<file path="config.mk">
export PLATFORM = asap7
export DESIGN_NAME = l2_request_arbiter
export DESIGN_NICKNAME = d
export VERILOG_FILES = /design/src/rtl/l2_request_arbiter.sv
export SDC_FILE = /design/constraint.sdc
export NUM_CORES = 1
export LEC_CHECK = 0
export BUFFER_PORTS_ARGS = -buffer_cell BUFx2_ASAP7_75t_R
export CAP_MARGIN = 20
export CELL_PAD_IN_SITES_DETAIL_PLACEMENT = 1
export CELL_PAD_IN_SITES_GLOBAL_PLACEMENT = 1
export CORE_MARGIN = 1.2
export CORE_UTILIZATION = 40
export CORNER = BC
export CTS_CLUSTER_DIAMETER = 8
export DETAILED_ROUTE_END_ITERATION = 12
export GPL_TIMING_DRIVEN = 0
export PLACE_DENSITY_LB_ADDON = 0.2
export SLEW_MARGIN = 25
export SYNTH_ARGS = -nofsm -noshare
export SYNTH_HDL_FRONTEND = slang
export SYNTH_SLANG_ARGS = --single-unit
</file>
<file path="constraint.sdc">
# times in ps, capacitances in fF
create_clock -name Clock -period 250 [get_ports Clock]
set_input_delay 25 -clock Clock [delete_from_list [all_inputs] [get_ports Clock]]
set_output_delay 25 -clock Clock [all_outputs]
set_load 3 [all_outputs]
</file>
<file path="src/rtl/l2_request_arbiter.sv">
// l2_request_arbiter: per-source request FIFOs for the instruction and data caches feeding one
// registered valid/ready command/address channel to L2, with round-robin or data-priority
// arbitration and saturating per-source grant counters.
module l2_request_arbiter #(
    parameter int unsigned DEPTH        = 4,
    parameter int unsigned ARB_MODE     = 0,
    parameter int unsigned STARVE_LIMIT = 3
) (
    input  logic        Clock,
    input  logic        clear,
    input  logic        i_req_valid,
    input  logic [1:0]  i_req_cmd,
    input  logic [25:0] i_req_addr,
    output logic        i_req_ready,
    input  logic        d_req_valid,
    input  logic [1:0]  d_req_cmd,
    input  logic [25:0] d_req_addr,
    output logic        d_req_ready,
    output logic        l2_valid,
    output logic [1:0]  l2_cmd,
    output logic [25:0] l2_addr,
    output logic        l2_src,
    input  logic        l2_ready,
    output logic [31:0] i_grants,
    output logic [31:0] d_grants
);
    localparam int unsigned PW = $clog2(DEPTH);
    localparam int unsigned CW = PW + 1;
    localparam int unsigned SW = $clog2(STARVE_LIMIT + 1);

    typedef logic [27:0] msg_t;

    msg_t          r_i_mem [DEPTH];
    msg_t          r_d_mem [DEPTH];
    logic [PW-1:0] r_i_wp, r_i_rp, r_d_wp, r_d_rp;
    logic [CW-1:0] r_i_cnt, r_d_cnt;

    logic          r_valid;
    logic [1:0]    r_cmd;
    logic [25:0]   r_addr;
    logic          r_src;
    logic          r_last_d;
    logic [SW-1:0] r_starve;
    logic [31:0]   r_i_grants, r_d_grants;

    logic w_i_full, w_d_full, w_i_push, w_d_push;
    logic w_i_ne, w_d_ne, w_load, w_grant_i, w_pop_i, w_pop_d;

    // Ready looks only at the stored count, so a same-cycle pop never frees a slot early.
    assign w_i_full    = (r_i_cnt == CW'(DEPTH));
    assign w_d_full    = (r_d_cnt == CW'(DEPTH));
    assign i_req_ready = !w_i_full;
    assign d_req_ready = !w_d_full;
    assign w_i_push    = i_req_valid && !w_i_full;
    assign w_d_push    = d_req_valid && !w_d_full;
    assign w_i_ne      = (r_i_cnt != '0);
    assign w_d_ne      = (r_d_cnt != '0);
    assign w_load      = !r_valid || l2_ready;
    assign w_pop_i     = w_load && w_i_ne && w_grant_i;
    assign w_pop_d     = w_load && w_d_ne && !w_grant_i;

    // Arbitration: the non-empty FIFO wins; on a tie use RR pointer or priority/starvation guard.
    always_comb begin
        w_grant_i = w_i_ne;
        if (w_i_ne && w_d_ne) begin
            if (ARB_MODE == 0) begin
                w_grant_i = r_last_d;
            end else begin
                w_grant_i = (r_starve >= SW'(STARVE_LIMIT));
            end
        end
    end

    // Instruction FIFO storage and pointers.
    always_ff @(posedge Clock) begin
        if (clear) begin
            r_i_wp  <= '0;
            r_i_rp  <= '0;
            r_i_cnt <= '0;
        end else begin
            if (w_i_push) begin
                r_i_mem[r_i_wp] <= {i_req_cmd, i_req_addr};
                r_i_wp          <= r_i_wp + 1'b1;
            end
            if (w_pop_i) begin
                r_i_rp <= r_i_rp + 1'b1;
            end
            r_i_cnt <= r_i_cnt + CW'(w_i_push) - CW'(w_pop_i);
        end
    end

    // Data FIFO storage and pointers.
    always_ff @(posedge Clock) begin
        if (clear) begin
            r_d_wp  <= '0;
            r_d_rp  <= '0;
            r_d_cnt <= '0;
        end else begin
            if (w_d_push) begin
                r_d_mem[r_d_wp] <= {d_req_cmd, d_req_addr};
                r_d_wp          <= r_d_wp + 1'b1;
            end
            if (w_pop_d) begin
                r_d_rp <= r_d_rp + 1'b1;
            end
            r_d_cnt <= r_d_cnt + CW'(w_d_push) - CW'(w_pop_d);
        end
    end

    // Output register, arbitration history and grant counters; loads only on an open slot.
    always_ff @(posedge Clock) begin
        if (clear) begin
            r_valid    <= 1'b0;
            r_cmd      <= '0;
            r_addr     <= '0;
            r_src      <= 1'b0;
            r_last_d   <= 1'b1;
            r_starve   <= '0;
            r_i_grants <= '0;
            r_d_grants <= '0;
        end else if (w_load) begin
            r_valid <= w_i_ne || w_d_ne;
            if (w_pop_i) begin
                {r_cmd, r_addr} <= r_i_mem[r_i_rp];
                r_src           <= 1'b0;
                r_last_d        <= 1'b0;
                r_starve        <= '0;
                if (r_i_grants != 32'hFFFF_FFFF) begin
                    r_i_grants <= r_i_grants + 32'd1;
                end
            end else if (w_pop_d) begin
                {r_cmd, r_addr} <= r_d_mem[r_d_rp];
                r_src           <= 1'b1;
                r_last_d        <= 1'b1;
                if (!w_i_ne) begin
                    r_starve <= '0;
                end else if (r_starve != SW'(STARVE_LIMIT)) begin
                    r_starve <= r_starve + 1'b1;
                end
                if (r_d_grants != 32'hFFFF_FFFF) begin
                    r_d_grants <= r_d_grants + 32'd1;
                end
            end else begin
                r_starve <= '0;
            end
        end
    end

    assign l2_valid = r_valid;
    assign l2_cmd   = r_cmd;
    assign l2_addr  = r_addr;
    assign l2_src   = r_src;
    assign i_grants = r_i_grants;
    assign d_grants = r_d_grants;
endmodule

</file>
<file path="asap7_excerpts/config.mk">
# From asap7/config.mk (excerpt)
# The design's config.mk overrides what is set with ?=.
export DONT_USE_CELLS          = *x1p*_ASAP7* *xp*_ASAP7*
export DONT_USE_CELLS          += SDF* ICG*
export IO_PLACER_H             ?= M4
export IO_PLACER_V             ?= M5
export MIN_ROUTING_LAYER       ?= M2
export MIN_CLK_ROUTING_LAYER   ?= M4
export MAX_ROUTING_LAYER       ?= M7
</file>
<file path="asap7_excerpts/tech.lef">
# From asap7/lef/asap7_tech_1x_201209.lef (excerpt)
LAYER M2
  TYPE ROUTING ;
  DIRECTION HORIZONTAL ;
  WIDTH 0.018 ;
  PITCH 0.045 0.036 ;
END M2
LAYER M3
  TYPE ROUTING ;
  DIRECTION VERTICAL ;
  PITCH 0.036 ;
  WIDTH 0.018 ;
END M3
LAYER M4
  TYPE ROUTING ;
  DIRECTION HORIZONTAL ;
  PITCH 0.048 ;
  WIDTH 0.024 ;
END M4
LAYER M5
  TYPE ROUTING ;
  DIRECTION VERTICAL ;
  PITCH 0.048 ;
  WIDTH 0.024 ;
END M5
LAYER M6
  TYPE ROUTING ;
  DIRECTION HORIZONTAL ;
  PITCH 0.064 ;
  WIDTH 0.032 ;
END M6
LAYER M7
  TYPE ROUTING ;
  DIRECTION VERTICAL ;
  PITCH 0.064 ;
  WIDTH 0.032 ;
  TYPE ROUTING ;
  DIRECTION VERTICAL ;
END M7
# From asap7/lef/asap7sc7p5t_28_R_1x_220121a.lef (excerpt)
SITE asap7sc7p5t
  CLASS CORE ;
  SIZE 0.054 BY 0.270 ;
END asap7sc7p5t
</file>
<file path="asap7_excerpts/setRC.tcl">
# From asap7/setRC.tcl (excerpt)
# kohm/um and fF/um, for estimates until the routed wires are extracted.
set_layer_rc -layer M2 -resistance 4.62311E-02 -capacitance 1.84542E-01
set_layer_rc -layer M3 -resistance 3.63251E-02 -capacitance 1.53955E-01
set_layer_rc -layer M4 -resistance 2.03083E-02 -capacitance 1.89434E-01
set_layer_rc -layer M5 -resistance 1.93005E-02 -capacitance 1.71593E-01
set_layer_rc -layer M6 -resistance 1.18619E-02 -capacitance 1.76146E-01
set_layer_rc -layer M7 -resistance 1.25311E-02 -capacitance 1.47030E-01
set_wire_rc -signal -resistance 3.23151E-02 -capacitance 1.73323E-01
set_wire_rc -clock -resistance 5.13971E-02 -capacitance 1.44549E-01
</file>
<file path="asap7_excerpts/cells.lib">
/* Parts of the Liberty data used for synthesis and timing (excerpt, values as in the source). It
   holds, for a selection of cell families, the type with the most instances after synthesis of the
   first run. It also covers part of the worst setup path after layout of the first run. Delay
   tables are given for some arcs of that path, cut to the rows and columns near its slews and
   loads. Where several tables fit an arc's edges, the slowest sets its delay; tables that set no
   delay on this path are left out. All files have the units and conditions of the first. Other
   cells, attributes and tables are omitted. */
/* asap7/lib/NLDM/asap7sc7p5t_AO_RVT_FF_nldm_211120.lib.gz */
library (asap7sc7p5t_AO_RVT_FF_nldm_211120) {
  delay_model : table_lookup;
  capacitive_load_unit (1,ff);
  leakage_power_unit : "1pW";
  time_unit : "1ps";
  voltage_unit : "1V";
  nom_temperature : 0;
  nom_voltage : 0.77;
  operating_conditions (PVT_0P77V_0C) {
    process : 1;
    temperature : 0;
    voltage : 0.77;
  }
  cell (AO21x1_ASAP7_75t_R) {
    area : 0.08748;
    leakage_power () {
      value : 82.0151;
    }
    pin (Y) {
      direction : output;
      function : "(A1 * A2) + (B)";
      max_capacitance : 46.08;
    }
    pin (A1) {
      direction : input;
      capacitance : 0.620008;
    }
    pin (A2) {
      direction : input;
      capacitance : 0.634173;
    }
    pin (B) {
      direction : input;
      capacitance : 0.634463;
    }
  }
}
/* asap7/lib/NLDM/asap7sc7p5t_INVBUF_RVT_FF_nldm_220122.lib.gz */
library (asap7sc7p5t_INVBUF_RVT_FF_nldm_211120) {
  lu_table_template (delay_template_7x7_x1) {
    variable_1 : input_net_transition;
    variable_2 : total_output_net_capacitance;
  }
  cell (BUFx6f_ASAP7_75t_R) {
    area : 0.1458;
    pin (Y) {
      direction : output;
      function : "A";
      max_capacitance : 184.32;
      timing () {
        related_pin : "A";
        timing_sense : positive_unate;
        timing_type : combinational;
        cell_rise (delay_template_7x7_x1) {
          index_1 ("10, 20");
          index_2 ("2.88, 5.76, 11.52, 23.04");
          values ( \
            "12.7552, 14.4453, 17.3573, 22.7503", \
            "15.2904, 17.0001, 19.9247, 25.3504" \
          );
        }
      }
    }
    pin (A) {
      direction : input;
      capacitance : 1.33316;
    }
  }
}
/* asap7/lib/NLDM/asap7sc7p5t_OA_RVT_FF_nldm_211120.lib.gz */
library (asap7sc7p5t_OA_RVT_FF_nldm_211120) {
  lu_table_template (delay_template_7x7_x1) {
    variable_1 : input_net_transition;
    variable_2 : total_output_net_capacitance;
  }
  cell (OA211x2_ASAP7_75t_R) {
    area : 0.11664;
    pin (Y) {
      direction : output;
      function : "(A1 * B * C) + (A2 * B * C)";
      max_capacitance : 92.16;
      timing () {
        related_pin : "A1";
        timing_sense : positive_unate;
        timing_type : combinational;
        cell_rise (delay_template_7x7_x1) {
          index_1 ("5, 10, 20");
          index_2 ("1.44, 2.88");
          values ( \
            "19.359, 22.2435", \
            "20.7787, 23.5675", \
            "23.5121, 26.3686" \
          );
        }
      }
    }
    pin (A1) {
      direction : input;
      capacitance : 0.541166;
    }
    pin (A2) {
      direction : input;
      capacitance : 0.570419;
    }
    pin (B) {
      direction : input;
      capacitance : 0.437017;
    }
    pin (C) {
      direction : input;
      capacitance : 0.447261;
    }
  }
}
/* asap7/lib/NLDM/asap7sc7p5t_SIMPLE_RVT_FF_nldm_211120.lib.gz */
library (asap7sc7p5t_SIMPLE_RVT_FF_nldm_250407) {
  lu_table_template (delay_template_7x7) {
    variable_1 : input_net_transition;
    variable_2 : total_output_net_capacitance;
  }
  cell (AND3x1_ASAP7_75t_R) {
    area : 0.08748;
    pin (Y) {
      direction : output;
      function : "(A * B * C)";
      max_capacitance : 46.08;
      timing () {
        related_pin : "C";
        timing_sense : positive_unate;
        timing_type : combinational;
        cell_rise (delay_template_7x7) {
          index_1 ("10, 20");
          index_2 ("0.72, 1.44, 2.88");
          values ( \
            "17.804, 20.4043, 24.8589", \
            "19.0026, 21.6116, 26.0782" \
          );
        }
      }
    }
    pin (A) {
      direction : input;
      capacitance : 0.653322;
    }
    pin (B) {
      direction : input;
      capacitance : 0.612447;
    }
    pin (C) {
      direction : input;
      capacitance : 0.645417;
    }
  }
  cell (FAx1_ASAP7_75t_R) {
    area : 0.20412;
    pin (CON) {
      direction : output;
      function : "(!A * !B) + (!A * !CI) + (!B * !CI)";
      max_capacitance : 46.08;
      timing () {
        related_pin : "CI";
        timing_sense : negative_unate;
        timing_type : combinational;
        when : "(!A * B)";
        cell_rise (delay_template_7x7) {
          index_1 ("5, 10, 20");
          index_2 ("0.72, 1.44");
          values ( \
            "13.4748, 17.357", \
            "14.9002, 18.8075", \
            "17.9819, 21.8717" \
          );
        }
      }
    }
    pin (SN) {
      direction : output;
      function : "(A * B * !CI) + (A * !B * CI) + (!A * B * CI) + (!A * !B * !CI)";
      max_capacitance : 46.08;
    }
    pin (A) {
      direction : input;
      capacitance : 2.04328;
    }
    pin (B) {
      direction : input;
      capacitance : 2.24198;
    }
    pin (CI) {
      direction : input;
      capacitance : 1.65129;
    }
  }
  cell (NOR2x1_ASAP7_75t_R) {
    area : 0.08748;
    cell_leakage_power : 45.8729;
    leakage_power () {
      value : 45.8729;
    }
    pin (Y) {
      direction : output;
      function : "(!A * !B)";
      max_capacitance : 46.08;
    }
    pin (A) {
      direction : input;
      capacitance : 1.08944;
    }
    pin (B) {
      direction : input;
      capacitance : 1.10419;
    }
  }
  cell (OR2x2_ASAP7_75t_R) {
    area : 0.08748;
    pin (Y) {
      direction : output;
      function : "(A) + (B)";
      max_capacitance : 92.16;
      timing () {
        related_pin : "B";
        timing_sense : positive_unate;
        timing_type : combinational;
        cell_fall (delay_template_7x7) {
          index_1 ("5, 10, 20");
          index_2 ("1.44, 2.88");
          values ( \
            "16.225, 18.6723", \
            "17.7157, 20.1673", \
            "20.7449, 23.1828" \
          );
        }
      }
    }
    pin (A) {
      direction : input;
      capacitance : 0.574119;
    }
    pin (B) {
      direction : input;
      capacitance : 0.572042;
    }
  }
  cell (XNOR2x2_ASAP7_75t_R) {
    area : 0.16038;
    pin (Y) {
      direction : output;
      function : "(A * B) + (!A * !B)";
      max_capacitance : 92.16;
      timing () {
        related_pin : "B";
        timing_sense : non_unate;
        timing_type : combinational;
        cell_rise (delay_template_7x7) {
          index_1 ("5, 10");
          index_2 ("1.44, 2.88");
          values ( \
            "20.2804, 22.5535", \
            "21.748, 24.0141" \
          );
        }
      }
    }
    pin (A) {
      direction : input;
      capacitance : 1.08224;
    }
    pin (B) {
      direction : input;
      capacitance : 1.01434;
    }
  }
}
/* asap7/lib/NLDM/asap7sc7p5t_SEQ_RVT_FF_nldm_220123.lib */
library (asap7sc7p5t_SEQ_RVT_FF_nldm_220123) {
  lu_table_template (delay_template_7x7) {
    variable_1 : input_net_transition;
    variable_2 : total_output_net_capacitance;
  }
  cell (DFFHQNx1_ASAP7_75t_R) {
    area : 0.2916;
    leakage_power () {
      value : 150.698;
    }
    pin (QN) {
      direction : output;
      function : "IQN";
      max_capacitance : 46.08;
      timing () {
        related_pin : "CLK";
        timing_sense : non_unate;
        timing_type : rising_edge;
        cell_rise (delay_template_7x7) {
          index_1 ("10, 20");
          index_2 ("0.72, 1.44, 2.88");
          values ( \
            "35.3278, 38.6193, 44.0722", \
            "37.8917, 41.225, 46.6707" \
          );
        }
      }
    }
    pin (CLK) {
      direction : input;
      capacitance : 0.52201;
    }
    pin (D) {
      direction : input;
      capacitance : 0.62135;
    }
    ff (IQN,IQNN) {
      clocked_on : "CLK";
      next_state : "!D";
    }
  }
}
</file>
# Use of the excerpt's cells after synthesis of the first run
# cell_type n total_area_um2
set synth_cell_usage {}
lappend synth_cell_usage {DFFHQNx1 337 98.269}
lappend synth_cell_usage {AO21x1 273 23.882}
lappend synth_cell_usage {NOR2x1 245 21.433}
lappend synth_cell_usage {OA211x2 132 15.396}
lappend synth_cell_usage {AND3x1 62 5.424}
lappend synth_cell_usage {XNOR2x2 24 3.849}
lappend synth_cell_usage {OR2x2 10 0.875}
lappend synth_cell_usage {FAx1 1 0.204}
lappend synth_cell_usage {BUFx6f 1 0.146}
lappend synth_cell_usage {{other types (29)} 707 54.777}
lappend synth_cell_usage {total 1792 224.255}

# Cell delays on the worst setup path of the routed design of the first run
# With extracted wires. A load is pins plus wire; the timer also models wire resistance, so a delay can differ from the table's value at that load.
dict set report layout_path_start {
  path_kind {reg-to-reg}
  launch_clock_arrival_ps 71.5
}
# cell_type pins edge_in_out wire_delay_in_ps input_transition_ps fanout load_fF cell_delay_ps out_arrival_ps
set layout_arcs {}
lappend layout_arcs {DFFHQNx1 CLK->QN rise->rise 0.0 12.1 1 1.44 39.1 110.6}
lappend layout_arcs {BUFx6f A->Y rise->rise 0.1 17.2 7 7.80 17.1 127.8}
lappend layout_arcs {AND3x1 C->Y rise->rise 0.6 11.9 3 2.07 22.5 150.9}
lappend layout_arcs {OA211x2 A1->Y rise->rise 0.2 17.1 2 2.77 25.1 176.2}
lappend layout_arcs {BUFx6f A->Y rise->rise 0.6 14.8 2 2.09 13.4 190.2}
lappend layout_arcs {XNOR2x2 B->Y rise->fall 0.3 5.7 2 1.75 25.2 215.8}
lappend layout_arcs {OR2x2 B->Y fall->fall 0.0 9.6 1 1.73 18.0 233.9}
lappend layout_arcs {FAx1 CI->CON fall->rise 0.1 9.1 1 1.15 16.9 250.9}
lappend layout_arcs {XNOR2x2 B->Y rise->fall 0.1 30.1 1 0.95 28.1 279.1}
lappend layout_arcs {XNOR2x2 B->Y fall->rise 0.1 7.7 1 0.79 20.0 299.2}
lappend layout_arcs {AND2x2 B->Y rise->rise 0.1 7.2 1 0.65 13.8 313.1}
dict set report layout_capture {
  arrival_ps 313.1
  required_time_ps 314.9
  path_slack_ps 1.8
}

==> impl_results.md, run 1 <==
- Total CTS buffers: 27
- Synthesized Nets: 1854
- Synth warn: 1
- WL per Instance: 2.42 um
- Dpl ws: -22.4 ps
- Total Nets Final: 2278
- RSZ-0062 raised after global routing: true
- Area share of the largest cell type after synthesis: 43.8%
- DR vias: 17000
- Routability cong.: 0.560
- Clock Path Buffers: 3
- Synthesized area: 224 um2
- Fmax: 4030 MHz
- DP Cell Count: 2121
- Die height: 26.1 um
- Antenna cells: 0
- Tmin final: 248 ps
- Hold WS: 2.97 ps
- Endpoints failing setup: 0
- Final hold vios: 0
- Distinct cells, synth: 38
- Outcome: completed
- Util after Layout: 49.2%
- Number of global-route vias before repair: 16100
- GRT overflow: 0
- Fin crit share: 99.3%
- Max cap viols: 0
- Min-Delay Path Class: primary input to register
- Critical Path Fanout Max: 7
- Area growth, synth to finish: 21.5%
- CTS sink count: 337
- Sequential share of the synthesized area: 43.8%
- Dominant cells by area after synthesis: DFFHQNx1 44%, AO21x1 11%, NOR2x1 9.6%
- CTS tree: built
- WP data required: 315 ps
- Worst Setup End Kind: register
- Setup ws final: 1.79 ps
- Layout fillers: 3837
- Avg Cell Area, Syn: 0.125 um2
- CP Launch Type: register
- Die Span X: 26.1 um
- P_leak: 172 nW
- Number of max-slew violations in the final report: 0
- Non-filler cells, final: 2409
- Port-buffer cells: 155
- Post-route setup TNS: 0 ps
- Clock skew: 8.02 ps
- First-pass GRT wire length: 8760 um
- Post-synth top area cell: DFFHQNx1
- Kind of critical path: register to register
- Pwr Total: 9.90 mW
- Ports: 157
- Worst-Margin Slew: 65.4 ps
- CTS clk-pin slew, worst paths: 15 ps
- Worst-Skew Late Latency: 74 ps
- Routed Antenna Nets: 0
- PD cells: 36300 nW/um2
- Post-Layout Inst Area: 273 um2
- Final wirelength: 5830 um
- Worst vdd ir: 8830 uV
- Synth Flop Type: DFFHQNx1
- Initial DRC count: 265
- Via density: 7.06
- Initial core utilization: 40.5%
- GRT Overall Usage: 10.1%
- Detailed Routing Iterations Pass 1: 4
- Depth of the CTS H-tree: 1
- Core area: 554 um2
- #FFs+latches synth: 337
- Ys async rst share: 0%
- Critical path arrival: 313 ps
- Cells after Synth: 1792
- Drc violations: 0
- Slew margin rel.: 79.6%
- Rows: 87
- DIE AREA: 680 um2
- Root Buffer Master: BUFx8
- Hpwl dp: 4070 um
- Share of cells above drive strength 1: 35.6%
- Placement Cell Area: 241 um2
- Pin count of the biggest net entering global routing: 22
[kinds of logic after synthesis]
group	after synthesis	synth area share, %
flip-flops	337	43.8
buffers and inverters	341	8.37
AO/OA/AOI/OAI	449	19.9
adder cells (fa/ha/maj)	1	0.0910
AND/OR/NAND/NOR	633	25.6
XOR/XNOR	31	2.26
[report_power, final]
part | switching [mW] | internal, mW | total [mW]
clock | 0.929 | 1.18 | 2.11
combinational | 1.81 | 2.11 | 3.93
sequential | 0.554 | 3.31 | 3.87
total | 3.30 | 6.60 | 9.90
[cells in the final DEF (no fill, tap or decap), types with 4 or more instances in the layout]
cell type / Yosys / routed
OR4x1: 19 / 19
BUFx3: 4 / 29
AND4x1: 4 / 4
CKINVDCx6p67: 0 / 4
OA21x2: 12 / 12
AOI21x1: 5 / 5
AND4x2: 5 / 5
BUFx16f: 0 / 24
AO21x1: 273 / 273
NOR2x1: 245 / 245
BUFx2: 113 / 478
XNOR2x2: 24 / 24
DFFHQNx1: 337 / 335
OR2x2: 10 / 10
OR5x1: 8 / 8
BUFx6f: 1 / 7
XNOR2x1: 6 / 6
NOR3x1: 6 / 6
OR3x1: 73 / 73
OAI21x1: 21 / 21
OA211x2: 132 / 132
INVx1: 221 / 221
AND3x1: 62 / 62
NAND2x1: 150 / 150
AND2x2: 38 / 38
AOI211x1: 4 / 4
[final timing paths]
kind	startpoint	to	slack, ps	depth (start not counted)
worst max-delay path	r_d_cnt[2]	r_i_cnt[2]	2	10
worst min-delay path	d_req_addr[21]	r_d_mem[2][21]	3	5
worst max register to register	r_d_cnt[2]	r_i_cnt[2]	2	10
worst min register to register	r_i_rp[1]	register	45	2
[layer usage]
metal / vias up / routed length [um] / track usage [%]
M4: 102 / 364 / 1.72
M6: 0 / 0 / 0
M5: 0 / 123 / 1.37
M2: 9505 / 2490 / 24.3
M3: 678 / 2850 / 21.3
M1: 6715 / - / -
M7: - / 0 / 0
[area by class of cell]
class	instances	area, um2	area share, %
multi-input cells	1114	107	39.3
flip-flops and latches	337	98.3	36.1
repair buffers	395	29.2	10.7
clock buffers	33	9.75	3.58
inverters	221	9.67	3.55
plain buffers	120	9.52	3.49
well taps	174	5.07	1.86
clock inverters	15	3.82	1.40
[cell usage after synthesis (2+ instances only)]
cell type  count
BUFx2        113
AO21x1       273
NOR3x1         6
INVx1        221
NAND2x2        2
XNOR2x2       24
AND4x2         5
DFFHQNx1     337
AO221x1        2
OR4x1         19
AOI211x1       4
NAND2x1      150
AOI21x1        5
OR3x1         73
XNOR2x1        6
AND3x1        62
BUFx3          4
AND4x1         4
AND5x1         3
OA21x2        12
NAND3x1        2
OR2x2         10
OAI21x1       21
NOR2x1       245
AND2x2        38
OA211x2      132
OR5x1          8
[worst max-delay path, cell delays in order, from the launching register on]
cell and delay (ps):
DFFHQNx1 39, BUFx6f 17, AND3x1 23, OA211x2 25, BUFx6f 13, XNOR2x2 25
OR2x2 18, FAx1 17, XNOR2x2 28, XNOR2x2 20, AND2x2 14
[repair_timing]
item	4_1_cts	5_1_grt
setup endpoints to repair	6	58
hold buffers	222	0
pin swaps	2	5
resized for setup	6	9
hold endpoints to repair	235	0
setup buffers	8	10
[registers in the layout, indices dropped and copies added (netlist names), named ones only]
signal,count
r_d_mem,112
r_i_mem,112
d_grants,32
i_grants,32
l2_addr,26
r_d_cnt,3
r_i_cnt,3
l2_cmd,2
r_d_rp,2
r_d_wp,2
r_i_rp,2
r_i_wp,2
l2_src,1
l2_valid,1
r_last_d,1
Power figures use the tool's default switching activity.
==> run 2: changes to the inputs <==
--- a/config.mk
+++ b/config.mk
@@ -5,6 +5,7 @@
 export SDC_FILE = /design/constraint.sdc
 export NUM_CORES = 1
 export LEC_CHECK = 0
+export ABC_AREA = 1
 export BUFFER_PORTS_ARGS = -buffer_cell BUFx2_ASAP7_75t_R
 export CAP_MARGIN = 20
 export CELL_PAD_IN_SITES_DETAIL_PLACEMENT = 1
==> run 2 against run 1 <==
Net effect: total power up 1.6%; cell count up 3.8%; worst hold slack about the same; combinational power about the same; highest routed layer unchanged; critical path type unchanged.
==> impl_results.md, run 2 <==
- Outcome: completed
- RSZ-0062 raised after global routing: true
- Seq pwr share: 39.2% (about the same)
- #FFs+latches synth: 337 (unchanged)
- Synthesized Nets: 1975 (+6.5%)
- PD cells: 35100 nW/um2 (-3.5%)
- Endpoints failing setup: 0 (unchanged)
- Sw Pwr: 3.52 mW (+6.7%)
- Clock skew: 9.45 ps (+1.43 ps)
- Drc violations: 0 (unchanged)
- Routability cong.: 0.566 (+0.93%)
- Area growth, synth to finish: 19.3%
- Kind of critical path: register to register
- Final wirelength: 6360 um (+9.2%)
- Min-Delay Path Class: primary input to register
- WL per Instance: 2.54 um (+5.2%)
- Post-route setup TNS: 0 ps (unchanged)
- Pin count of the biggest net entering global routing: 23 (+4.5%)
- Reg2reg path depth: 9 (-1)
- Die Span X: 26.9 um (+3.2%)
- Number of max-slew violations in the final report: 0 (unchanged)
- GRT Overall Usage: 10.3% (+0.23 points)
- Placement Cell Area: 257 um2 (+6.7%)
- Leading cell type in the layout, fill and taps excluded: BUFx2
- Most frequent cells in the layout: 437 x BUFx2, 336 x DFFHQNx1, 259 x NAND2x1
- Clock share of power: 21.8% (+0.5 points)
- Dominant cells by area after synthesis: DFFHQNx1 41%, NAND2x1 9.4%, AO21x1 9.1%
- Reg-to-reg endpoint: r_i_cnt[1]
- Worst-Skew Late Latency: 76 ps (+2 ps)
- Int Pwr: 6.54 mW (-1.0%)
- Critical path arrival: 309 ps (-4 ps)
- Fin crit share: 97.6% (-1.6 points)
- CTS tree: built
- CTS clk-pin slew, worst paths: 19 ps (+4 ps)
- Die height: 26.9 um (+3.2%)
- CTS sink count: 337 (unchanged)
- Avg Cell Area, Syn: 0.126 um2 (+0.36%)
- Hpwl dp: 4620 um (+14%)
- Most frequent cell after synthesis: DFFHQNx1
- Comb pwr share: 39.0% (-0.7 points)
- Hold WS: 2.92 ps (-0.0416 ps)
- Hold path cells: 5 (unchanged)
- Synthesized area: 240 um2 (+7.1%)
- Post-Layout Inst Area: 287 um2 (+5.2%)
- Critical Path Fanout Max: 10 (+3)
- Distinct cells, synth: 38 (unchanged)
- Initial core utilization: 40.4% (about the same)
- Tmin final: 244 ps (-4.09 ps)
- Max cap viols: 0 (unchanged)
- Antenna cells: 0 (unchanged)
- Core area: 594 um2 (+7.2%)
- Routed Antenna Nets: 0 (unchanged)
- HP Start: i_req_addr[23]
- Final hold vios: 0 (unchanged)
- Worst R2R Setup Slack: 6 ps (+4 ps)
- Worst vdd ir: 8150 uV (-7.7%)
- Area share of the largest cell type after synthesis: 40.9% (-2.9 points)
- Total Nets Final: 2361 (+3.6%)
- Slew margin rel.: 75.3% (-4.3 points)
- P_leak: 174 nW (+0.99%)
- Synth warn: 1 (unchanged)
- Port-buffer cells: 155 (unchanged)
- Largest regs: r_d_mem: 112 flops, r_i_mem: 112 flops
- Worst R2R Start: r_d_cnt[1]
- Ports: 157 (unchanged)
- Layout fillers: 4014 (+4.6%)
- DR vias: 17900 (+5.2%)
- WP data required: 315 ps (about the same)
- Post-synth top area cell: DFFHQNx1
- DIE AREA: 724 um2 (+6.5%)
- Top post-synthesis cells by count: 337 x DFFHQNx1, 259 x NAND2x1, 249 x AO21x1
- GRT overflow: 0 (unchanged)
- Synth Flop Type: DFFHQNx1
- Clock Path Buffers: 3 (unchanged)
- Rows: 90 (+3.4%)
- Initial DRC count: 230 (-13%)
- Fmax: 4100 MHz (+1.7%)
- Pwr Total: 10.1 mW (+1.6%)
- Worst-Margin Slew: 79.2 ps (+13.8 ps)
- CP Launch Type: register
- Cells after Synth: 1913 (+6.8%)
- Share of cells above drive strength 1: 34.1% (-1.5 points)
- Hold Path Sink: r_i_mem[2][23]
- Via density: 7.15 (+1.3%)
- First-pass GRT wire length: 9580 um (+9.3%)
- Root Buffer Master: BUFx8
- Worst Setup End Kind: register
- Ys async rst share: 0% (unchanged)
- Detailed Routing Iterations Pass 1: 4 (unchanged)
- Number of global-route vias before repair: 17200 (+6.7%)
- Depth of the CTS H-tree: 1 (unchanged)
- Sw Share: 35.0% (+1.7 points)
- Sequential share of the synthesized area: 40.9% (-2.9 points)
- Total CTS buffers: 28 (+3.7%)
==> run 2: cell types whose count changed after synthesis, sizes merged, moves of 27 or more <==
cell | before | now
AOI21 | 5 | 60
OR3 | 73 | 2
NAND2 | 152 | 272
NOR2 | 245 | 213
OAI21 | 21 | 48
XNOR2 | 30 | 1
OA21 | 12 | 178
OA211 | 132 | 1
INV | 221 | 257
==> run 2: layer usage <==
layer,vias up,wire length [um],GRT usage (%)
M7,-,0,0
M5,0,139,1.67
M4,143,323,1.43
M3,672,3190,22.0
M2,10100,2710,24.6
M6,0,0,0
M1,6947,-,-
==> run 2: critical path: stages, from the launching register on <==
cell	delay, ps
DFFHQNx1	45
AND2x4	22
NAND2x2	12
NAND2x2	13
NAND3x2	20
BUFx6f	23
XOR2x2	29
OR2x2	17
FAx1	33
AND2x2	19
==> run 2: stage by stage <==
stage               std cells  setup WS (ps)  utilization [%]
finish                   2501           5.88             48.2
floorplan                1913           10.8                -
global route             2501          -2.80             48.2
detailed placement       2248          -14.2             43.2
CTS                      2500           2.02             48.2
global placement         2248          -13.2             43.2
==> run 2: worst max path at each step <==
stage | depth (start not counted) | start | endpoint
3_5_place_dp | 9 | r_d_cnt[1] | r_i_cnt[1]
4_1_cts | 8 | r_i_cnt[0] | r_i_cnt[1]
2_1_floorplan | 9 | r_d_cnt[1] | r_i_cnt[1]
6_report | 9 | r_d_cnt[1] | r_i_cnt[1]
5_1_grt | 9 | r_d_cnt[1] | r_i_cnt[1]
3_3_place_gp | 9 | r_d_cnt[1] | r_i_cnt[1]
==> run 2: kinds of logic (layout without fill, tap and decap cells) <==
family,Yosys count,after routing,synth area share (%)
AND/OR/NAND/NOR,615,615,24.7
AO/OA/AOI/OAI,587,587,25.3
buffers and inverters,363,771,8.41
flip-flops,337,337,40.9
XOR/XNOR,10,10,0.668
adder cells (fa/ha/maj),1,1,0.0850
==> run 2: area by class of cell <==
cell class | count | area, um2 | area share (%)
Clock buffer | 34 | 9.89 | 3.45
Clock inverter | 18 | 5.15 | 1.80
Multi-Input combinational cell | 1213 | 122 | 42.5
Sequential cell | 337 | 98.3 | 34.3
Timing Repair Buffer | 356 | 26.0 | 9.08
Buffer | 106 | 8.86 | 3.09
Inverter | 257 | 11.5 | 4.00
Tap cell | 180 | 5.25 | 1.83
==> run 2: repair_timing <==
action | in CTS | in global routing
gates resized for setup | 3 | 3
pin swaps | 1 | 0
hold endpoints to repair | 229 | 1
setup buffers | 1 | 0
endpoints found under the setup margin | 4 | 9
hold buffers | 199 | 1
==> run 2: power by group through the flow <==
stage | Combinational [mW] | Sequential (mW) | Clock [mW]
finish | 3.93 | 3.94 | 2.19
global route | 4.10 | 3.97 | 2.27
CTS | 3.93 | 3.94 | 2.21
detailed placement | 3.73 | 4.01 | 0
global placement | 3.70 | 4.00 | 0
floorplan | 3.13 | 3.96 | 0
